## src/rtl/cu_dcdr_pipe.sv

```systemverilog
// rtl/cu_dcdr_pipe.sv - RV32 control-unit decoder feeding a QDEPTH-entry output queue; CU_DCDR_CSR_EN enables SYSTEM decode
module cu_dcdr_pipe #(
  parameter int XLEN   = 32,
  parameter int QDEPTH = 2
) (
  input  logic                      CLK,
  input  logic                      RST,
  input  logic                      in_valid,
  output logic                      in_ready,
  input  logic [31:0]               in_ir,
  input  logic [XLEN-1:0]           in_pc,
  input  logic                      flush,
  input  logic                      int_req,
  output logic                      int_ack,
  output logic [$clog2(QDEPTH):0]   count,
  output logic                      out_valid,
  input  logic                      out_ready,
  output logic [XLEN-1:0]           out_pc,
  output logic [3:0]                alu_fun,
  output logic [1:0]                alu_srcA,
  output logic [2:0]                alu_srcB,
  output logic [1:0]                rf_wr_sel,
  output logic [2:0]                pc_src,
  output logic [2:0]                br_fun,
  output logic                      rf_we,
  output logic                      mem_we,
  output logic                      mem_rden,
  output logic                      is_branch,
  output logic                      illegal
);

  localparam int PW = $clog2(QDEPTH);
  localparam int CW = PW + 1;
  localparam logic [CW-1:0] DEPTH_C = CW'(QDEPTH);

  typedef struct packed {
    logic [XLEN-1:0] pc;
    logic [3:0]      alu_fun;
    logic [1:0]      alu_srca;
    logic [2:0]      alu_srcb;
    logic [1:0]      rf_wr_sel;
    logic [2:0]      pc_src;
    logic [2:0]      br_fun;
    logic            rf_we;
    logic            mem_we;
    logic            mem_rden;
    logic            is_branch;
    logic            illegal;
  } entry_t;

  entry_t          mem [QDEPTH];
  entry_t          dec;
  entry_t          head;
  logic [PW-1:0]   wr_ptr;
  logic [PW-1:0]   rd_ptr;
  logic [2:0]      f3;
  logic            push;
  logic            pop;
  logic            unused_ir;

  // Only ir[30] of the upper funct7 matters to the ALU decode; the rest are don't-care here.
  assign unused_ir = ^{in_ir[31], in_ir[29:15], in_ir[11:7]};

  assign f3        = in_ir[14:12];
  assign in_ready  = (count < DEPTH_C);
  assign out_valid = (count != '0);
  assign push      = in_valid && in_ready && !flush && !RST;
  assign pop       = out_valid && out_ready && !flush;
  assign int_ack   = push && int_req;

  // Combinational decode of the incoming instruction, or a trap entry when an interrupt is taken.
  always_comb begin
    dec    = '0;
    dec.pc = in_pc;
    if (int_req) begin
      dec.pc_src = 3'd4;
    end else begin
      case (in_ir[6:0])
        7'b0110011: begin
          dec.rf_we     = 1'b1;
          dec.rf_wr_sel = 2'd3;
          dec.alu_fun   = {in_ir[30], f3};
        end
        7'b0010011: begin
          dec.rf_we     = 1'b1;
          dec.rf_wr_sel = 2'd3;
          dec.alu_srcb  = 3'd1;
          dec.alu_fun   = {(f3 == 3'b101) ? in_ir[30] : 1'b0, f3};
        end
        7'b0000011: begin
          dec.rf_we     = 1'b1;
          dec.rf_wr_sel = 2'd2;
          dec.alu_srcb  = 3'd1;
          dec.mem_rden  = 1'b1;
        end
        7'b0100011: begin
          dec.alu_srcb = 3'd2;
          if (f3 > 3'b010) dec.illegal = 1'b1;
          else             dec.mem_we  = 1'b1;
        end
        7'b1100011: begin
          dec.is_branch = 1'b1;
          dec.br_fun    = f3;
          dec.illegal   = (f3 == 3'b010) || (f3 == 3'b011);
        end
        7'b0110111: begin
          dec.rf_we     = 1'b1;
          dec.rf_wr_sel = 2'd3;
          dec.alu_srca  = 2'd1;
          dec.alu_fun   = 4'b1001;
        end
        7'b0010111: begin
          dec.rf_we     = 1'b1;
          dec.rf_wr_sel = 2'd3;
          dec.alu_srca  = 2'd1;
          dec.alu_srcb  = 3'd3;
        end
        7'b1101111: begin
          dec.rf_we  = 1'b1;
          dec.pc_src = 3'd3;
        end
        7'b1100111: begin
          if (f3 == 3'b000) begin
            dec.rf_we  = 1'b1;
            dec.pc_src = 3'd1;
          end else begin
            dec.illegal = 1'b1;
          end
        end
`ifdef CU_DCDR_CSR_EN
        7'b1110011: begin
          if (in_ir == 32'h3020_0073) begin
            dec.pc_src = 3'd5;
          end else if (f3 == 3'b001 || f3 == 3'b010 || f3 == 3'b011) begin
            dec.rf_we     = 1'b1;
            dec.rf_wr_sel = 2'd1;
          end else begin
            dec.illegal = 1'b1;
            dec.alu_fun = 4'b1111;
          end
        end
`endif
        default: begin
          dec.illegal = 1'b1;
          dec.alu_fun = 4'b1111;
        end
      endcase
    end
  end

  // Queue storage, pointers and occupancy; reset zeroes storage so an empty queue reads as all-zero fields.
  always_ff @(posedge CLK) begin
    if (RST) begin
      wr_ptr <= '0;
      rd_ptr <= '0;
      count  <= '0;
      for (int i = 0; i < QDEPTH; i++) mem[i] <= '0;
    end else if (flush) begin
      wr_ptr <= '0;
      rd_ptr <= '0;
      count  <= '0;
    end else begin
      if (push) begin
        mem[wr_ptr] <= dec;
        wr_ptr      <= wr_ptr + 1'b1;
      end
      if (pop) rd_ptr <= rd_ptr + 1'b1;
      case ({push, pop})
        2'b10:   count <= count + 1'b1;
        2'b01:   count <= count - 1'b1;
        default: count <= count;
      endcase
    end
  end

  assign head      = mem[rd_ptr];
  assign out_pc    = head.pc;
  assign alu_fun   = head.alu_fun;
  assign alu_srcA  = head.alu_srca;
  assign alu_srcB  = head.alu_srcb;
  assign rf_wr_sel = head.rf_wr_sel;
  assign pc_src    = head.pc_src;
  assign br_fun    = head.br_fun;
  assign rf_we     = head.rf_we;
  assign mem_we    = head.mem_we;
  assign mem_rden  = head.mem_rden;
  assign is_branch = head.is_branch;
  assign illegal   = head.illegal;

endmodule

```

## config.mk

```make
export PLATFORM = ihp-sg13g2
export DESIGN_NAME = cu_dcdr_pipe
export DESIGN_NICKNAME = d
export VERILOG_FILES = /design/src/rtl/cu_dcdr_pipe.sv
export SDC_FILE = /design/constraint.sdc
export NUM_CORES = 1
export LEC_CHECK = 0
export ABC_AREA = 1
export BUFFER_PORTS_ARGS = -buffer_cell sg13g2_buf_1
export CORE_MARGIN = 35
export CORE_UTILIZATION = 50
export CTS_BUF_LIST = sg13g2_buf_8
export CTS_CLUSTER_DIAMETER = 100
export DETAILED_ROUTE_END_ITERATION = 12
export PLACE_DENSITY = 0.79
export RECOVER_POWER = 100
export REMOVE_ABC_BUFFERS = 1
export SYNTH_ARGS = -nofsm -noshare
export SYNTH_HDL_FRONTEND = slang
export SYNTH_SLANG_ARGS = --single-unit
```

## constraint.sdc

```tcl
create_clock -name CLK -period 1.05 [get_ports CLK]
set_input_delay 0.315 -clock CLK [delete_from_list [all_inputs] [get_ports CLK]]
set_output_delay 0.315 -clock CLK [all_outputs]
set_load 0.01 [all_outputs]
```

==> metrics.md, run 1 <==
| Metric | Value |
|---|---|
| Avg Synthesized Cell Area | between 15 and 20 sq um |
| Max Cap Violations | 0 |
| Die Footprint | 43400 sq um |
| Cts hold-fix bufs | 0 |
| Main combinational cell family by area after synthesis | simple AND/OR/NAND/NOR gates |
| Biggest fanout along the worst timing path | 8 |
| Std cell rows | 35 |
| Power density normalized to cell area | roughly 660 nW/um^2 |
| Via count of the first global-routing pass | 4676 |
| Die width | about 210 um |
| Cell taking the most area after synthesis | sg13g2_dfrbpq_1 |
| Detail Route Antenna Nets | 0 |
| Setup-violating endpoint count in the final report | around 140 |
| Global-route wire length before repair | 31.8 mm |
| Estimated wirelength of the detail-placed design | 17.0 mm |
| Number of warnings printed during yosys synthesis | 1 |
| Seq/Total Area, Yosys | 0.558 |
| Number of well taps | 0 |
| Most frequent cells in the layout | sg13g2_nand2_1 (122), sg13g2_buf_1 (113), sg13g2_tiehi (109), sg13g2_dfrbpq_1 (108), sg13g2_o21ai_1 (100) |
| Number of nets at the end of the flow | 954 |
| Clock buffer depth | 2 |
| Share of synthesized cell area in and, or, nand and nor gates | 0.163 |
| Count of pins over their slew limit | 0 |
| Fmax | 818 MHz |
| Fraction of final layout cells sized beyond drive strength 1 | 0.181 |
| Final period util | 1.16 |
| Number of antenna violations at the first check in global routing | 0 |
| Core ar. | around 18000 sq um |
| Required time at the endpoint of the critical path | 0.73 ns |
| Pre-antenna DRT Iters | 4 |
| Fraction of the mapped netlist area in compound gates | 0.107 |
| Synthesis-stage register bit count | 109 |
| Cell chosen for the clock root | sg13g2_buf_8 |
| Run status | finished, violations left |
| Maximum number of pins on one net before global-route repair | 17 |
| Most frequent standard cell in the layout excluding fill and tap cells | sg13g2_nand2_1 |
| Effective utilization at floorplan | 0.523 |
| Number of top-level design ports | 129 |
| Cells after synthesis | 568 |
| Average wire per standard cell | 24.2 um |
| Worst path setup slack after routing | -0.173 ns |
| Clock-pin slew on the worst setup and hold paths | 0.03 ns |
| Static leakage | 0.419 uW |
| Port bufs | 105 |
| RePlAce Congestion | 0.550 |
| Total vias in the final route | between 4000 and 5000 |
| Violated checks | max-fanout violations, negative setup slack |
| Type of element launching the critical path | flip-flop |
| Drc violations | 0 |
| Clock tree from TritonCTS | done |
| Combined area of all synthesized cells | 9570 sq um |
| Clk Latency, worst-skew pair | 0.23 ns |
| Number of distinct library cells after synthesis | 26 |
| Max-fanout violation count | 1 |
| Final min period | ~1.2 ns |
| Maximum ir drop on the vdd rail | ~8600 uV |
| Antenna diode count | 0 |
| Class of the tightest hold or removal check | in -> reg |
| Layout area overhead | 35.6% |
| TritonCTS Sinks | 109 |
| Proportion of synthesized area in mux cells | 0.0854 |
| Remaining global-route overflow | 0 |
| Overall power consumption | about 8500 uW |
| Primary flip-flop cell chosen by synthesis mapping | sg13g2_dfrbpq_1 |
| Worst-case headroom to the max-slew limit | 0.927 |
| Layout Cell Area excl Fill | 13000 sq um |
| Count of H-tree levels built during CTS | 4 |
| Final worst clock skew | 0.00383 ns |
| Worst Max-Slew Pin Slew | about 0.18 ns |
| Placed Instance Area | 11800 sq um |
| Fraction of synthesized cell area in xor and xnor cells | 0.00152 |
| Signal arrival time at the worst endpoint | 0.91 ns |
| Clock buffers created by TritonCTS | 17 |
| Die Height | 208 um |
| Leading post-synthesis cells by cell area | sg13g2_dfrbpq_1 (56%), sg13g2_nand2_1 (10%), sg13g2_o21ai_1 (9.5%), sg13g2_mux2_1 (8.5%), sg13g2_inv_1 (3.7%) |
| DR vias/cell | 5.18 |
| Overall track demand over capacity in global routing | 0.0643 |
| Share of the synthesized area in the top cell type | 0.558 |
| Violation count after the first detailed-route iteration | about 220 |
| Worst setup path category | reg -> out |
| Setup repair after global routing missed its margin | yes |
| DRT Wirelength | ~21 mm |
| Hold Fails Final Rpt | 0 |
| CP Capture Type | output pin |
## synthesized netlist by cell type (all sizes together) (2+ instances only)
library cell  instances
nor3                  6
dfrbpq              109
nand3                29
buf                  33
nand2               134
nand3b                2
mux2                 45
a21oi                 6
inv                  69
o21ai               100
nor2b                 2
a21o                  4
nor2                 22
nand2b                2
## final timing paths
check,start,end,slack (ns),cells past startpoint
setup / recovery,flip-flop,out_pc[25],-0.17,4
hold reg to reg,mem[0][36],mem[0][36],0.29,2
setup reg to reg,count[1],mem[1][34],-0.09,9
hold / removal,in_pc[1],mem[0][23],0.27,3
## power breakdown
group	internal, uW	switching (uW)
Clock	1190	967
Combinational	262	327
Sequential	5740	33.2
## routing by layer
layer,vias to the layer above,GRT usage,routed length [um]
Metal2,2043,0.160,11500
Metal1,2447,-,-
Metal4,0,0.000407,540
Metal5,-,0,0
Metal3,96,0.102,9390
## per-stage QoR
| stage | std cells | util | setup WS (ns) | setup TNS [ns] | hold WS [ns] |
|---|---|---|---|---|---|
| floorplan | 644 | - | -0.809 | -101.38 | 0.268 |
| global placement | 846 | 0.648 | -0.199 | -15.29 | 0.276 |
| detailed placement | 846 | 0.648 | -0.233 | -18.15 | 0.280 |
| CTS | 870 | 0.686 | -0.187 | -8.31 | 0.256 |
| global route | 885 | 0.709 | -0.236 | -21.96 | 0.254 |
| finish | 885 | 0.709 | -0.173 | -10.91 | 0.269 |
## area by class of cell
type	instances	area [sq um]
sequential	109	5340
clock buffer	17	401
tie	111	806
multi-input combinational	355	3490
inverter	69	397
timing repair buffer	221	2520
fill	866	5320
clock inverter	3	16.3
## worst max-delay path: stages (launching register included)
cell and delay [ns]:
sg13g2_dfrbpq_2 0.22, sg13g2_buf_8 0.11, sg13g2_buf_16 0.09, sg13g2_mux2_1 0.16, sg13g2_buf_2 0.10
## logic make-up (layout without fill, tap and decap cells)
logic type / after synthesis / in the layout
other cells: 2 / 111
flops: 109 / 109
simple gates: 198 / 198
compound gates: 111 / 111
mux: 45 / 45
buf+inv: 102 / 310
xor+xnor: 1 / 1
## what timing repair did
item                       CTS  global route
hold endpoints to repair     0             0
setup endpoints to repair   55           154
pin swaps                    1            22
setup buffers                4            15
resized for setup           69            54
## state kept, by name, summed over array words and instances, names as in the netlist, named ones only
register and cells:
count 2, mem 104, rd_ptr 1, wr_ptr 1
No activity file was read; power rests on OpenSTA's default activity.
==> run 2: changes to the inputs <==
--- a/config.mk
+++ b/config.mk
@@ -8,11 +8,11 @@
 export ABC_AREA = 1
 export BUFFER_PORTS_ARGS = -buffer_cell sg13g2_buf_1
 export CORE_MARGIN = 35
-export CORE_UTILIZATION = 50
-export CTS_BUF_LIST = sg13g2_buf_8
+export CORE_UTILIZATION = 49
+export CTS_BUF_LIST = sg13g2_buf_8 sg13g2_buf_16
 export CTS_CLUSTER_DIAMETER = 100
 export DETAILED_ROUTE_END_ITERATION = 12
-export PLACE_DENSITY = 0.79
+export PLACE_DENSITY = 0.78
 export RECOVER_POWER = 100
 export REMOVE_ABC_BUFFERS = 1
 export SYNTH_ARGS = -nofsm -noshare
==> metrics.md, run 2 (same netlist as run 1, synthesis figures left out) <==
| Metric | Value |
|---|---|
| Reg with most FFs | mem |
| Clock tree from TritonCTS | done |
| Number of well taps | 0 (unchanged) |
| Most frequent standard cell in the layout excluding fill and tap cells | sg13g2_nand2_1 |
| Clock buffer depth | 2 (unchanged) |
| Setup tns final | -12.55 ns (-1.64 ns) |
| Type of element launching the critical path | flip-flop |
| Worst Max-Slew Pin Slew | 0.262 ns (+0.0774 ns) |
| Worst-case headroom to the max-slew limit | 0.896 (-0.0309) |
| Count of H-tree levels built during CTS | 4 (unchanged) |
| Setup repair after global routing missed its margin | yes |
| Filler-free cell count of the finished design | 865 (-2.3%) |
| Metal3 routed wirelength | 9.50 mm (+1.2%) |
| Final period util | 1.24 (+0.0745) |
| Static leakage | 0.468 uW (+12%) |
| Global-route wire length before repair | 32.4 mm (+2.0%) |
| Clock buffers created by TritonCTS | 17 (unchanged) |
| Number of antenna violations at the first check in global routing | 0 (unchanged) |
| Port bufs | 105 (unchanged) |
| DRT Wirelength | 21.4 mm (-0.29%) |
| Core utilization of the finished layout | 0.682 (-0.0275) |
| Overall track demand over capacity in global routing | 0.0635 (-0.000762) |
| Total vias in the final route | 4596 (+0.22%) |
| Max Cap Violations | 0 (unchanged) |
| Fmax | 769 MHz (-6.0%) |
| Worst setup path category | reg -> out |
| Hold Fails Final Rpt | 0 (unchanged) |
| Number of top-level design ports | 129 (unchanged) |
| Via count of the first global-routing pass | 4775 (+2.1%) |
| Detailed-routed wire length on Metal4 | 556 um (+3.0%) |
| Die Footprint | 44000 sq um (+1.4%) |
| Drc violations | 0 (unchanged) |
| Setup-violating endpoint count in the final report | 89 (-35%) |
| Required time at the endpoint of the critical path | 0.73 ns (about the same) |
| Layout area overhead | 35.5% (about the same) |
| Die width | 210 um (+0.67%) |
| Die Height | 210 um (+0.67%) |
| CP Capture Type | output pin |
| Number of flip-flops under the largest register name | 104 (unchanged) |
| Effective utilization at floorplan | 0.503 (-0.0198) |
| Clock-pin slew on the worst setup and hold paths | 0.03 ns (about the same) |
| Layout Cell Area excl Fill | 13000 sq um (about the same) |
| Largest regs | mem x104, count x2 |
| RePlAce Congestion | 0.557 (+1.3%) |
| TritonCTS Sinks | 109 (unchanged) |
| Maximum ir drop on the vdd rail | 8990 uV (+4.3%) |
| Clk Latency, worst-skew pair | 0.30 ns (+0.07 ns) |
| Antenna diode count | 0 (unchanged) |
| Final worst clock skew | 0.00407 ns (+0.000245 ns) |
| Most frequent cells in the layout | sg13g2_nand2_1 (130), sg13g2_tiehi (109), sg13g2_dfrbpq_1 (108), sg13g2_buf_1 (106), sg13g2_o21ai_1 (100) |
| Pre-antenna DRT Iters | 4 (unchanged) |
| Cell chosen for the clock root | sg13g2_buf_8 |
| Detail Route Antenna Nets | 0 (unchanged) |
| Power density normalized to cell area | 754 nW/um^2 (+15%) |
| DR vias/cell | 5.31 (+2.5%) |
| Worst path setup slack after routing | -0.251 ns (-0.0782 ns) |
| Fraction of final layout cells sized beyond drive strength 1 | 0.153 (-0.0282) |
| Max-fanout violation count | 1 (unchanged) |
| Final min period | 1.30 ns (+0.0782 ns) |
| Placed Instance Area | 11800 sq um (-0.23%) |
| Violation count after the first detailed-route iteration | 240 (+8.1%) |
| Count of pins over their slew limit | 0 (unchanged) |
| Remaining global-route overflow | 0 (unchanged) |
| Class of the tightest hold or removal check | in -> reg |
| Std cell rows | 36 (+2.9%) |
| Estimated wirelength of the detail-placed design | 16.9 mm (-0.80%) |
| Number of nets at the end of the flow | 934 (-2.1%) |
| Overall power consumption | 9770 uW (+15%) |
| Violated checks | max-fanout violations, negative setup slack |
| Average wire per standard cell | 24.7 um (+2.0%) |
| Signal arrival time at the worst endpoint | 0.99 ns (+0.08 ns) |
| Maximum number of pins on one net before global-route repair | 17 (unchanged) |
| Core ar. | 19000 sq um (+3.9%) |
| Run status | finished, violations left |
| Instance count after placement with tap cells included | 836 (-1.2%) |
| Detailed-routing wirelength on Metal2 | 11.3 mm (-1.7%) |
| Biggest fanout along the worst timing path | 8 (unchanged) |
## run 2: area by class of cell
cell class | instances | area (sq um)
clock buffer | 17 | 749
clock inverter | 3 | 16.3
fill | 902 | 6050
inverter | 69 | 385
multi-input combinational | 355 | 3430
sequential | 109 | 5340
tie | 111 | 806
timing repair buffer | 201 | 2230
## run 2: critical path: stages, from the launching register on
cell	delay, ns
sg13g2_dfrbpq_2	0.23
sg13g2_buf_8	0.12
sg13g2_buf_16	0.08
sg13g2_mux2_1	0.16
sg13g2_buf_2	0.09
## run 2: path summary, 6_finish.rpt
| check | startpoint | end | slack (ns) | depth (start not counted) |
|---|---|---|---|---|
| hold / removal | in_pc[25] | mem[0][47] | 0.20 | 3 |
| hold reg to reg | mem[0][25] | mem[0][25] | 0.28 | 2 |
| setup reg to reg | count[1] | mem[0][42] | -0.05 | 8 |
| setup / recovery | flip-flop | out_pc[17] | -0.25 | 4 |
## run 2: through the flow
step           setup WS [ns]  hold WS [ns]
6_report              -0.251         0.201
5_1_grt               -0.317         0.193
4_1_cts               -0.271         0.185
3_5_place_dp          -0.219         0.279
3_3_place_gp          -0.181         0.276
2_1_floorplan         -0.809         0.268
## run 2: repair_timing
item | in CTS | in global routing
gates resized for setup | 58 | 21
pin swaps | 0 | 6
setup endpoints to repair | 57 | 138
setup buffers | 6 | 3
hold buffers | 0 | 0
## run 2: where the power goes
group          switching [uW]  total (uW)  internal (uW)
clock network            1150        3440           2290
registers                32.3        5780           5750
logic                     315         547            232
## run 2: routing by layer
layer,up-vias,global-route usage,part of all wire
Metal1,2403,-,-
Metal2,2070,0.155,0.53
Metal3,123,0.104,0.44
Metal4,0,0,0.026
Metal5,-,0,0
==> run 3: changes to the inputs <==
--- a/config.mk
+++ b/config.mk
@@ -6,7 +6,7 @@
 export NUM_CORES = 1
 export LEC_CHECK = 0
 export ABC_AREA = 1
-export BUFFER_PORTS_ARGS = -buffer_cell sg13g2_buf_1
+export BUFFER_PORTS_ARGS = -buffer_cell sg13g2_buf_2
 export CORE_MARGIN = 35
 export CORE_UTILIZATION = 49
 export CTS_BUF_LIST = sg13g2_buf_8 sg13g2_buf_16
@@ -15,6 +15,7 @@
 export PLACE_DENSITY = 0.78
 export RECOVER_POWER = 100
 export REMOVE_ABC_BUFFERS = 1
+export SKIP_LAST_GASP = 1
 export SYNTH_ARGS = -nofsm -noshare
 export SYNTH_HDL_FRONTEND = slang
 export SYNTH_SLANG_ARGS = --single-unit
==> metrics.md, run 3 (same netlist as run 1, synthesis figures left out) <==
| Metric | Value |
|---|---|
| Run status | finished, violations left |
| Violated checks | max-fanout violations, negative setup slack |
| Count of H-tree levels built during CTS | 4 (unchanged) |
| Maximum ir drop on the vdd rail | 32700 uV (+260%) |
| Hold Fails Final Rpt | 0 (unchanged) |
| Clock buffers created by TritonCTS | 17 (unchanged) |
| Die Height | 210 um (unchanged) |
| Largest regs | mem x104, count x2 |
| Final period util | 1.24 (+0.00135) |
| Metal3 routed wirelength | 9.62 mm (+1.2%) |
| Count of pins over their slew limit | 0 (unchanged) |
| Net switching component of the power | 1520 uW (+1.5%) |
| Clock buffer depth | 2 (unchanged) |
| Part of the total power dissipated in sequential elements | 0.587 (-0.005) |
| Clock tree from TritonCTS | done |
| Detailed-routing wirelength on Metal2 | 12.1 mm (+7.1%) |
| Signal arrival time at the worst endpoint | 0.99 ns (about the same) |
| DRT Wirelength | 22.1 mm (+3.4%) |
| Worst-case headroom to the max-slew limit | 0.914 (+0.0184) |
| Estimated wirelength of the detail-placed design | 17.2 mm (+1.9%) |
| Reg with most FFs | mem |
| Setup tns final | -21.38 ns (-8.83 ns) |
| Max Cap Violations | 0 (unchanged) |
| Clk Latency, worst-skew pair | 0.30 ns (about the same) |
| Final worst clock skew | 0.00634 ns (+0.00227 ns) |
| Worst path setup slack after routing | -0.253 ns (-0.00142 ns) |
| Class of the tightest hold or removal check | in -> reg |
| CP Capture Type | output pin |
| Core ar. | 19000 sq um (unchanged) |
| Design internal power | 8320 uW (+0.59%) |
| Average wire per standard cell | 25.0 um (+1.1%) |
| Most frequent standard cell in the layout excluding fill and tap cells | sg13g2_nand2_1 |
| Detailed-routed wire length on Metal4 | 376 um (-32%) |
| Number of nets at the end of the flow | 954 (+2.1%) |
| Cts hold-fix bufs | 0 (unchanged) |
| Required time at the endpoint of the critical path | 0.73 ns (about the same) |
| Fraction of final layout cells sized beyond drive strength 1 | 0.238 (+0.0858) |
| Fillers | 883 (-2.1%) |
| Worst setup path category | reg -> out |
| Std cell rows | 36 (unchanged) |
| Worst Max-Slew Pin Slew | 0.215 ns (-0.0462 ns) |
| Setup repair after global routing missed its margin | yes |
| Drc violations | 0 (unchanged) |
| Most frequent cells in the layout | sg13g2_nand2_1 (126), sg13g2_buf_2 (115), sg13g2_tiehi (109), sg13g2_dfrbpq_1 (108), sg13g2_o21ai_1 (100) |
| Area taken by flip-flops and latches | 5340 sq um (unchanged) |
| Layout Cell Area excl Fill | 13300 sq um (+2.8%) |
| Clock power frac | 0.351 (about the same) |
| Biggest fanout along the worst timing path | 7 (-1) |
| Final min period | 1.30 ns (+0.00142 ns) |
| Type of element launching the critical path | flip-flop |
| Number of well taps | 0 (unchanged) |
| Die Footprint | 44000 sq um (unchanged) |
| Fmax | 768 MHz (-0.11%) |
| Layout area overhead | 39.3% |
| Total vias in the final route | 4604 (+0.17%) |
| Area used by multi-input combinational logic | 3460 sq um (+0.79%) |
| Power density normalized to cell area | 738 nW/um^2 (-2.1%) |
| Pre-antenna DRT Iters | 4 (unchanged) |
| Max-fanout violation count | 1 (unchanged) |
| Overall power consumption | 9840 uW (+0.73%) |
| Core utilization of the finished layout | 0.701 (+0.0194) |
| RePlAce Congestion | 0.555 (-0.36%) |
| Clock-pin slew on the worst setup and hold paths | 0.03 ns (about the same) |
| Port bufs | 105 (unchanged) |
| Effective utilization at floorplan | 0.503 (unchanged) |
| Antenna diode count | 0 (unchanged) |
| Placed Instance Area | 12000 sq um (+1.9%) |
| Overall track demand over capacity in global routing | 0.0646 (+0.00114) |
| DR vias/cell | 5.20 (-2.1%) |
| Die width | 210 um (unchanged) |
| Remaining global-route overflow | 0 (unchanged) |
| Violation count after the first detailed-route iteration | 219 (-8.8%) |
| Combinational share of power | 0.062 (+0.006) |
| Via count of the first global-routing pass | 4772 (-0.063%) |
| Detail Route Antenna Nets | 0 (unchanged) |
| Number of antenna violations at the first check in global routing | 0 (unchanged) |
| TritonCTS Sinks | 109 (unchanged) |
| Switching fraction of total power | 0.155 (+0.00115) |
| Number of flip-flops under the largest register name | 104 (unchanged) |
| Setup-violating endpoint count in the final report | 158 (+78%) |
| Global-route wire length before repair | 32.8 mm (+0.98%) |
| Static leakage | 0.457 uW (-2.3%) |
| Number of top-level design ports | 129 (unchanged) |
| Cell chosen for the clock root | sg13g2_buf_8 |
| Maximum number of pins on one net before global-route repair | 17 (unchanged) |
[run 3: final cells by class]
| type | count | share of cell area |
|---|---|---|
| flip-flops and latches | 109 | 0.401 |
| multi-input cells | 355 | 0.260 |
| repair buffers | 221 | 0.192 |
| tie cells | 111 | 0.0604 |
| clock buffers | 17 | 0.0562 |
| inverters | 69 | 0.0293 |
| clock inverters | 3 | 0.00123 |
[run 3: power groups by stage]
| stage | registers, uW | clock network (uW) | logic [uW] |
|---|---|---|---|
| after floorplan | 5820 | 0 | 240 |
| after global placement | 5830 | 0 | 529 |
| after detailed placement | 5830 | 0 | 540 |
| after CTS | 5780 | 3500 | 555 |
| after global routing | 5780 | 3650 | 669 |
| final | 5780 | 3450 | 609 |
[run 3: per-layer routing]
metal / share of wire / GRT usage / up-vias
Metal3: 0.44 / 0.104 / 85
Metal4: 0.017 / 0.000486 / 0
Metal1: - / - / 2447
Metal5: 0 / 0 / -
Metal2: 0.55 / 0.159 / 2072
[run 3: final timing paths]
| check | from | cells past startpoint | slack, ns | end |
|---|---|---|---|---|
| worst min register to register | mem[0][2] | 2 | 0.29 | mem[0][2] |
| worst max register to register | count[1] | 12 | -0.17 | mem[1][19] |
| worst max-delay path | flip-flop | 4 | -0.25 | out_pc[6] |
| worst min-delay path | in_pc[13] | 3 | 0.21 | mem[0][35] |
[run 3: metrics by stage]
stage / instances / setup WS [ns] / hold WS [ns]
after floorplan: 644 / -0.809 / 0.268
after global placement: 847 / -0.188 / 0.277
after detailed placement: 847 / -0.227 / 0.281
after CTS: 871 / -0.275 / 0.194
after global routing: 885 / -0.320 / 0.175
final: 885 / -0.253 / 0.209
[run 3: worst max-delay path: stages (launching register included)]
cell,delay [ns]
sg13g2_dfrbpq_2,0.23
sg13g2_buf_8,0.11
sg13g2_buf_8,0.09
sg13g2_mux2_1,0.16
sg13g2_buf_2,0.10
[run 3: repair_timing]
item                                    in CTS  in global routing
pin swaps                                    8                  6
setup buffers                                4                 14
endpoints found under the setup margin      57                159
gates resized for setup                     28                 29
